===== config.mk =====
export PLATFORM = asap7
export DESIGN_NAME = ebus_diag_sequencer_flat
export DESIGN_NICKNAME = d
export VERILOG_FILES = /design/src/rtl/ebus_diag_sequencer_if.sv /design/src/rtl/ebus_diag_sequencer.sv /design/src/flat_wrapper.sv
export SDC_FILE = /design/constraint.sdc
export NUM_CORES = 1
export LEC_CHECK = 0
export ABC_CLOCK_PERIOD_IN_PS = 250
export BUFFER_PORTS_ARGS = -buffer_cell BUFx2_ASAP7_75t_R
export CAP_MARGIN = 20
export CELL_PAD_IN_SITES_DETAIL_PLACEMENT = 1
export CELL_PAD_IN_SITES_GLOBAL_PLACEMENT = 2
export CORE_UTILIZATION = 27
export CORNER = TC
export CTS_BUF_LIST = BUFx2_ASAP7_75t_R BUFx4_ASAP7_75t_R BUFx8_ASAP7_75t_R
export DETAILED_ROUTE_END_ITERATION = 16
export PLACE_DENSITY_LB_ADDON = 0.3
export SKIP_CTS_REPAIR_TIMING = 1
export SLEW_MARGIN = 15
export SYNTH_ARGS = -nofsm -noshare
export SYNTH_HDL_FRONTEND = slang
export SYNTH_SLANG_ARGS = --single-unit

===== constraint.sdc =====
# times in ps, capacitances in fF
create_clock -name clk -period 250 [get_ports clk]
set_input_delay 37.5 -clock clk [delete_from_list [all_inputs] [get_ports clk]]
set_output_delay 37.5 -clock clk [all_outputs]
set_load 2 [all_outputs]

===== src/rtl/ebus_diag_sequencer_if.sv =====
// rtl/ebus_diag_sequencer_if.sv - requester and EBUS diagnostic signal bundle
interface ebus_diag_sequencer_if #(
   parameter int NREQ = 2
);
   logic [NREQ-1:0]    req_valid;
   logic [7*NREQ-1:0]  req_func;
   logic [NREQ-1:0]    req_write;
   logic [NREQ-1:0]    req_read;
   logic [18*NREQ-1:0] req_data;
   logic [NREQ-1:0]    req_ready;
   logic [NREQ-1:0]    req_done;
   logic [35:0]        rdata;
   logic [6:0]         ebus_ds;
   logic               ebus_diag_strobe;
   logic [17:0]        ebus_data_out;
   logic               ebus_driving;
   logic [35:0]        ebus_data_in;
   logic               busy;

   modport master (
      output req_valid, req_func, req_write, req_read, req_data, ebus_data_in,
      input  req_ready, req_done, rdata, ebus_ds, ebus_diag_strobe,
             ebus_data_out, ebus_driving, busy
   );

   modport slave (
      input  req_valid, req_func, req_write, req_read, req_data, ebus_data_in,
      output req_ready, req_done, rdata, ebus_ds, ebus_diag_strobe,
             ebus_data_out, ebus_driving, busy
   );
endinterface


===== src/rtl/ebus_diag_sequencer.sv =====
// rtl/ebus_diag_sequencer.sv - round-robin owner of the EBUS diagnostic strobe lines
module ebus_diag_sequencer #(
   parameter int         NREQ           = 2,
   parameter int         STROBE_CYCLES  = 9,
   parameter int         RECOVER_CYCLES = 4,
   parameter logic [6:0] DS_IDLE        = 7'o000
) (
   input logic                  clk,
   input logic                  reset,
   ebus_diag_sequencer_if.slave bus
);
   localparam int MAX_CYCLES = (STROBE_CYCLES > RECOVER_CYCLES) ? STROBE_CYCLES : RECOVER_CYCLES;
   localparam int CW = $clog2(MAX_CYCLES + 1);
   localparam int IW = (NREQ > 1) ? $clog2(NREQ) : 1;
   localparam logic [CW-1:0] STROBE_LOAD  = CW'(STROBE_CYCLES - 1);
   localparam logic [CW-1:0] RECOVER_LOAD = CW'(RECOVER_CYCLES - 1);
   localparam logic [IW-1:0] LAST_INIT    = IW'(NREQ - 1);

   typedef enum logic [1:0] {IDLE, ASSERT, RECOVER} state_t;

   state_t          state_q, state_d;
   logic [CW-1:0]   cnt_q, cnt_d;
   logic [IW-1:0]   last_q, last_d;
   logic [IW-1:0]   idx_q, idx_d;
   logic            read_q, read_d;
   logic [6:0]      ds_q, ds_d;
   logic            strobe_q, strobe_d;
   logic            drive_q, drive_d;
   logic [17:0]     dout_q, dout_d;
   logic [NREQ-1:0] done_q, done_d;
   logic [35:0]     rdata_q, rdata_d;

   logic            grant_found;
   logic [IW-1:0]   grant_idx;
   logic [IW:0]     cand;
   logic [NREQ-1:0] ready_c;

   // Round-robin search starting just after the last accepted requester.
   always_comb begin
      grant_found = 1'b0;
      grant_idx   = '0;
      cand        = '0;
      for (int k = 0; k < NREQ; k++) begin
         cand = {1'b0, last_q} + (IW+1)'(k + 1);
         if (cand >= (IW+1)'(NREQ)) begin
            cand = cand - (IW+1)'(NREQ);
         end
         if (!grant_found && bus.req_valid[cand[IW-1:0]]) begin
            grant_found = 1'b1;
            grant_idx   = cand[IW-1:0];
         end
      end
   end

   always_comb begin
      ready_c = '0;
      if (state_q == IDLE && !reset && grant_found) begin
         ready_c[grant_idx] = 1'b1;
      end
   end

   always_comb begin
      state_d  = state_q;
      cnt_d    = cnt_q;
      last_d   = last_q;
      idx_d    = idx_q;
      read_d   = read_q;
      ds_d     = ds_q;
      strobe_d = strobe_q;
      drive_d  = drive_q;
      dout_d   = dout_q;
      done_d   = '0;
      rdata_d  = rdata_q;
      unique case (state_q)
         IDLE: begin
            if (grant_found) begin
               state_d  = ASSERT;
               cnt_d    = STROBE_LOAD;
               last_d   = grant_idx;
               idx_d    = grant_idx;
               read_d   = bus.req_read[grant_idx];
               ds_d     = bus.req_func[7*grant_idx +: 7];
               strobe_d = 1'b1;
               drive_d  = bus.req_write[grant_idx];
               dout_d   = bus.req_write[grant_idx] ? bus.req_data[18*grant_idx +: 18] : 18'd0;
            end
         end
         ASSERT: begin
            if (cnt_q == '0) begin
               // All EBUS lines drop together as the strobe ends.
               if (read_q) begin
                  rdata_d = bus.ebus_data_in;
               end
               state_d       = RECOVER;
               cnt_d         = RECOVER_LOAD;
               ds_d          = DS_IDLE;
               strobe_d      = 1'b0;
               drive_d       = 1'b0;
               dout_d        = 18'd0;
               done_d[idx_q] = 1'b1;
            end else begin
               cnt_d = cnt_q - 1'b1;
            end
         end
         RECOVER: begin
            if (cnt_q == '0) begin
               state_d = IDLE;
            end else begin
               cnt_d = cnt_q - 1'b1;
            end
         end
         default: begin
            state_d = IDLE;
         end
      endcase
   end

   always_ff @(posedge clk) begin
      if (reset) begin
         state_q  <= IDLE;
         cnt_q    <= '0;
         last_q   <= LAST_INIT;
         idx_q    <= '0;
         read_q   <= 1'b0;
         ds_q     <= DS_IDLE;
         strobe_q <= 1'b0;
         drive_q  <= 1'b0;
         dout_q   <= 18'd0;
         done_q   <= '0;
         rdata_q  <= 36'd0;
      end else begin
         state_q  <= state_d;
         cnt_q    <= cnt_d;
         last_q   <= last_d;
         idx_q    <= idx_d;
         read_q   <= read_d;
         ds_q     <= ds_d;
         strobe_q <= strobe_d;
         drive_q  <= drive_d;
         dout_q   <= dout_d;
         done_q   <= done_d;
         rdata_q  <= rdata_d;
      end
   end

   assign bus.req_ready        = ready_c;
   assign bus.req_done         = done_q;
   assign bus.rdata            = rdata_q;
   assign bus.ebus_ds          = ds_q;
   assign bus.ebus_diag_strobe = strobe_q;
   assign bus.ebus_data_out    = dout_q;
   assign bus.ebus_driving     = drive_q;
   assign bus.busy             = (state_q != IDLE);
endmodule


===== src/flat_wrapper.sv =====
// flat-port wrapper written by rule: the top's interface ports become plain ports
module ebus_diag_sequencer_flat 
#(
   parameter int         NREQ           = 2,
   parameter int         STROBE_CYCLES  = 9,
   parameter int         RECOVER_CYCLES = 4,
   parameter logic [6:0] DS_IDLE        = 7'o000
)
  (clk, reset, bus_req_valid, bus_req_func, bus_req_write, bus_req_read, bus_req_data, bus_ebus_data_in, bus_req_ready, bus_req_done, bus_rdata, bus_ebus_ds, bus_ebus_diag_strobe, bus_ebus_data_out, bus_ebus_driving, bus_busy);
  ebus_diag_sequencer_if #(.NREQ(NREQ)) bus_i ();
  input logic clk;
  input logic reset;
  input wire logic [$bits(bus_i.req_valid)-1:0] bus_req_valid;
  input wire logic [$bits(bus_i.req_func)-1:0] bus_req_func;
  input wire logic [$bits(bus_i.req_write)-1:0] bus_req_write;
  input wire logic [$bits(bus_i.req_read)-1:0] bus_req_read;
  input wire logic [$bits(bus_i.req_data)-1:0] bus_req_data;
  input wire logic [$bits(bus_i.ebus_data_in)-1:0] bus_ebus_data_in;
  output wire logic [$bits(bus_i.req_ready)-1:0] bus_req_ready;
  output wire logic [$bits(bus_i.req_done)-1:0] bus_req_done;
  output wire logic [$bits(bus_i.rdata)-1:0] bus_rdata;
  output wire logic [$bits(bus_i.ebus_ds)-1:0] bus_ebus_ds;
  output wire logic [$bits(bus_i.ebus_diag_strobe)-1:0] bus_ebus_diag_strobe;
  output wire logic [$bits(bus_i.ebus_data_out)-1:0] bus_ebus_data_out;
  output wire logic [$bits(bus_i.ebus_driving)-1:0] bus_ebus_driving;
  output wire logic [$bits(bus_i.busy)-1:0] bus_busy;
  assign bus_i.req_valid = bus_req_valid;
  assign bus_i.req_func = bus_req_func;
  assign bus_i.req_write = bus_req_write;
  assign bus_i.req_read = bus_req_read;
  assign bus_i.req_data = bus_req_data;
  assign bus_i.ebus_data_in = bus_ebus_data_in;
  assign bus_req_ready = bus_i.req_ready;
  assign bus_req_done = bus_i.req_done;
  assign bus_rdata = bus_i.rdata;
  assign bus_ebus_ds = bus_i.ebus_ds;
  assign bus_ebus_diag_strobe = bus_i.ebus_diag_strobe;
  assign bus_ebus_data_out = bus_i.ebus_data_out;
  assign bus_ebus_driving = bus_i.ebus_driving;
  assign bus_busy = bus_i.busy;
  ebus_diag_sequencer #(.NREQ(NREQ), .STROBE_CYCLES(STROBE_CYCLES), .RECOVER_CYCLES(RECOVER_CYCLES), .DS_IDLE(DS_IDLE)) u_core (.clk(clk), .reset(reset), .bus(bus_i));
endmodule

==> metrics.cfg, run 1 <==
[timing]
finalHoldViolCount=0
clock.fmax_ghz=3.81
maxSlewViolCount=0
tns_ps=-23.6
holdWs_ps=4.49
min_period_over_period_pct=105
finalCriticalPeriod_ps=262
skew_ps=3.60
worst_slack_ps=-12.3
worstMarginPinSlew_ps=96.0
grt_setup_unrepaired=true
max_slew_margin_pct=70.0
setup_violations=2

[clocking]
clk-insertion-delay-late_ps=63
clk_pin_slew_ps=24
cts_made_buffers=9
htreeDepth=3
cts.sinks=74
ctsRootBufferMaster=BUFx4
cts_tree=done
cts.path.max_buffers=2

[setup_path]
setup.worst_path.end=bus_req_ready[1]
crit_type=reg2out
r2r_cells=6
crit_chain=OA21x2 > BUFx6f > AND3x1 > BUFx3
start_kind=register
startpoint=u_core.last_q$_SDFFE_PP1P_
rrSetupSlack_ps=3
cp_max_fo=4
slowest_stage=DFFHQNx1
required_ps=213
critical_path_arrival_ps=225
endpoint_kind=output port
critical_path.max_stage_delay_ps=67
reg2reg_from=u_core.cnt_q[0]$_SDFFE_PP0P_
r2r_end=u_core.cnt_q[3]$_SDFFE_PP0P_

[cells_and_area]
syn_to_final_growth_pct=39.4
antenna_cells=0
mostFrequentLayoutCells=179 x BUFx2, 74 x DFFHQNx1, 71 x INVx1, 50 x NAND2x1, 39 x OA211x2
final_common_cell=BUFx2
design_area_um2=67.5
nNetsFinal=678
drive_above_1_share_pct=53.0

[synthesis]
syn_area_per_cell_um2=0.127
synth_area_leaders=DFFHQNx1 45%, NAND2x1 10%, OA211x2 9.4%
synth-seq-cells=74
yosys.area.top_type=DFFHQNx1
yosysUniqueCellTypes=22
synth-seq-area-share_pct=44.6
yosysTopAreaCellShare_pct=44.6
ys_warn_count=1
syn_inst=382
syn_area_um2=48.4
synth_fp_nets=476

[grt]
grt_pass1_vias=4131
grt_use_m3_pct=11.4
grt_max_degree=43
busiest_layer=M2
grt.m4_usage_pct=2.78
m2_usage_pct=13.8
grt_first_pass_wirelength_mm=1.91
grt_overflow_total=0
grtUsageTotal_pct=6.34

[placement]
dp_slack_ps=-3.35
post_dp_cell_area_um2=62.5
io_buffer_count=161
gp_congestion=0.541
hpwl_um=948

[power_and_ir_drop]
ir_drop_mv=4.02
p_leak_uw=0.0652
power_density_mw_per_mm2=18100

[routing]
drt-pass1-iter-count=2
vias=4065
routed_wl_mm=1.26
wl_m3_um=536
wl_per_cell_um=1.83
drc_errors=0
wirelength_m2_um=494
avgViaCountPerCell=5.92
wl_m4_um=130
postRouteAntennaNets=0
drt_iter0_markers=68

[floorplan]
die_y_um=15.4
core_area_um2=176
die_w_um=15.4
fp.dieArea_um2=237
fp-row-count=49
start_util_pct=27.4
num_io_pins=162

[run_status]
violations=setup timing
outcome=complete, but fails checks

[worst_hold_path]
min_path_type=in2reg
min_from=bus_ebus_data_in[12]

[job]
drv_cap=0

[state kept, by name (all words and copies together) (netlist names)]
register / flops
u_core.last_q: 1
u_core.bus.ebus_ds: 7
u_core.bus.ebus_data_out: 18
u_core.state_q: 2
u_core.idx_q: 1
u_core.bus.ebus_driving: 1
u_core.bus.req_done: 2
u_core.read_q: 1
u_core.cnt_q: 4
u_core.bus.rdata: 36
u_core.bus.ebus_diag_strobe: 1
[cell type report]
class / count / area [um2]
well taps: 98 / 2.86
fillers: 1164 / 109
clock buffers: 12 / 1.24
repair buffers: 216 / 17.0
clock inverters: 4 / 0.321
flip-flops and latches: 74 / 21.6
inverters: 72 / 3.16
multi-input cells: 211 / 21.3
[critical path: cells and delay by family, from the launching register on]
kind	cells	cell delay [ps]
AOI/OAI and AO/OA	1	32
buffers and inverters	2	37
DFF	1	67
and+or+nand+nor	1	25
[how the worst min path moves through the flow]
stage / end / cells after the start
floorplan: u_core.bus.req_done[0]$_SDFF_PP0_ / 1
global placement: u_core.bus.req_done[0]$_SDFF_PP0_ / 1
detailed placement: u_core.bus.req_done[0]$_SDFF_PP0_ / 1
CTS: u_core.bus.rdata[14]$_SDFFE_PP0P_ / 2
global route: u_core.bus.rdata[4]$_SDFFE_PP0P_ / 2
finish: u_core.bus.rdata[12]$_SDFFE_PP0P_ / 2
[kinds of logic (layout without fill, tap and decap cells)]
group | after synthesis | in the layout | synth area share [%]
compound gates | 104 | 104 | 23.2
xor+xnor | 2 | 2 | 0.663
buf+inv | 97 | 304 | 12.5
flops | 74 | 74 | 44.6
simple gates | 105 | 105 | 19.1
[per-layer routing]
layer / part of all wire, % / vias to the layer above
M3: 43 / 232
M7: 0 / -
M6: 0 / 0
M4: 10 / 97
M2: 39 / 2075
M1: - / 1661
M5: 7.6 / 0
[synthesized netlist by cell type (all sizes together)]
cell and number:
AND4 1, AO33 1, XNOR2 1, AND3 7, AO21 29, OAI21 2
XOR2 1, INV 72, OR2 2, OA21 6, AOI21 9, AND2 21
NOR2 6, DFFHQN 74, OR3 11, NAND2 56, BUF 25, OA211 39
AO32 18, OR5 1
[through the flow]
step,power [uW],std cells,utilization (%)
finish,1220,687,38.2
global route,1270,687,38.2
CTS,1180,656,36.3
detailed placement,974,640,35.4
global placement,968,640,35.4
floorplan,844,382,-
[report_power, final]
part | total (uW) | leakage (uW) | switching [uW] | internal (uW)
Sequential | 497 | 0.0164 | 36.5 | 460
Clock | 219 | 0.00181 | 126 | 92.9
Combinational | 509 | 0.0469 | 241 | 268
Total | 1220 | 0.0652 | 404 | 821
No activity file was read; power rests on OpenSTA's default activity.
==> inputs of run 2 (changes only) <==
--- a/config.mk
+++ b/config.mk
@@ -15,8 +15,10 @@
 export CTS_BUF_LIST = BUFx2_ASAP7_75t_R BUFx4_ASAP7_75t_R BUFx8_ASAP7_75t_R
 export DETAILED_ROUTE_END_ITERATION = 16
 export PLACE_DENSITY_LB_ADDON = 0.3
+export SETUP_SLACK_MARGIN = 50.0
 export SKIP_CTS_REPAIR_TIMING = 1
 export SLEW_MARGIN = 15
 export SYNTH_ARGS = -nofsm -noshare
 export SYNTH_HDL_FRONTEND = slang
 export SYNTH_SLANG_ARGS = --single-unit
+export TNS_END_PERCENT = 50
==> run 2 against run 1 <==
The run still ends with setup timing unresolved. Fmax shrank 1.4%. Critical endpoint unchanged. Critical path type unchanged. Largest cell class is now multi-input gates. Worst setup slack lost 3.6 ps. Global-route usage shrank 0.061 points. Clock power grew 8%.
==> metrics.cfg, run 2 (synthesis results as in run 1) <==
[floorplan]
core_area_um2=176
die_w_um=15.4
fp-row-count=49
start_util_pct=27.4
die_y_um=15.4
num_io_pins=162
fp.dieArea_um2=237

[routing]
wl_m3_um=613
wl_m4_um=121
postRouteAntennaNets=0
routed_wl_mm=1.34
drc_errors=0
avgViaCountPerCell=5.90
wl_per_cell_um=1.89
vias=4195
drt-pass1-iter-count=2
drt_iter0_markers=77
wirelength_m2_um=521

[placement]
hpwl_um=929
gp_congestion=0.534
post_dp_cell_area_um2=62.4
io_buffer_count=161
dp_cells=638

[timing]
setup_violations=32
worst_slack_ps=-16.0
grt_setup_unrepaired=true
tns_ps=-135
clock.fmax_ghz=3.76
worstMarginPinSlew_ps=93.1
max_slew_margin_pct=70.9
min_period_over_period_pct=106
maxSlewViolCount=0
skew_ps=3.67
finalHoldViolCount=0
finalCriticalPeriod_ps=266

[grt]
grt_first_pass_wirelength_mm=1.88
grt_pass1_vias=4021
grt_overflow_total=0
grt_max_degree=43
grtUsageTotal_pct=6.28

[setup_path]
crit_type=reg2out
cp_max_fo=4
critical_path_arrival_ps=228
start_kind=register
required_ps=213
critical_path.max_stage_delay_ps=66
endpoint_kind=output port
critPathBufInv=2
slowest_stage=DFFHQNx1
cp_top_family=flip-flops
crit_chain=OA21x2 > BUFx12f > AND3x1 > BUFx3

[clocking]
clk-insertion-delay-late_ps=63
htreeDepth=3
clk_pin_slew_ps=24
cts.path.max_buffers=2
cts.sinks=74
cts_tree=done
cts_made_buffers=9
ctsRootBufferMaster=BUFx4

[cells_and_area]
largest_register_ffs=36
syn_to_final_growth_pct=51.4
design_area_um2=73.3
antenna_cells=0
finalNonFillerCells=711
post-route-util_pct=41.5
drive_above_1_share_pct=59.7
nNetsFinal=702
final_common_cell=BUFx2
mostFrequentLayoutCells=158 x BUFx2, 74 x DFFHQNx1, 70 x INVx1, 58 x BUFx3, 39 x OA211x2

[run_status]
outcome=complete, but fails checks
violations=setup timing

[power_and_ir_drop]
ir_drop_mv=4.41
power_density_mw_per_mm2=18300
p_leak_uw=0.0774

[worst_hold_path]
min_path_type=in2reg

[job]
drv_cap=0

==> run 2: changes by cell type in the layout (fill, tap and decap cells not counted), sizes merged <==
cell / before / now
OR2: 2 / 3
BUF: 228 / 251
==> run 2: final cells by class <==
class / count / area [um2]
fillers: 1153 / 103
repair buffers: 239 / 20.9
clock buffers: 12 / 1.44
flip-flops and latches: 74 / 21.6
inverters: 72 / 3.19
multi-input cells: 212 / 23.0
clock inverters: 4 / 0.292
well taps: 98 / 2.86
==> run 2: final timing paths <==
check / start / end / slack, ps / cells after the start
max: u_core.last_q$_SDFFE_PP1P_ / bus_req_ready[1] / -16 / 4
min: bus_ebus_data_in[1] / u_core.bus.rdata[1]$_SDFFE_PP0P_ / 4 / 2
max reg2reg: u_core.state_q[0]$_SDFFE_PP0P_ / u_core.cnt_q[3]$_SDFFE_PP0P_ / -9 / 8
min reg2reg: u_core.idx_q$_SDFFE_PP0P_ / u_core.bus.req_done[0]$_SDFF_PP0_ / 57 / 1
==> run 2: power breakdown <==
part | switching [uW] | total, uW | internal (uW)
Combinational | 266 | 602 | 336
Clock | 126 | 236 | 110
Sequential | 43.1 | 503 | 460
==> run 2: metrics by stage <==
stage | worst slack (ps) | hold WS, ps | power [uW]
after floorplan | -20.7 | 56.2 | 844
final | -16.0 | 4.39 | 1340
after global routing | -24.9 | 0.131 | 1390
after detailed placement | -3.97 | 59.9 | 979
after global placement | 3.42 | 59.0 | 975
after CTS | -33.7 | 0.534 | 1210
==> run 2: metal layers <==
layer / up-vias / global-route usage, % / part of all wire [%]
M1: 1710 / - / -
M6: 0 / 0 / 0
M7: - / 0 / 0
M3: 213 / 11.5 / 46
M4: 98 / 2.88 / 9.0
M2: 2174 / 13.4 / 39
M5: 0 / 3.26 / 6.5
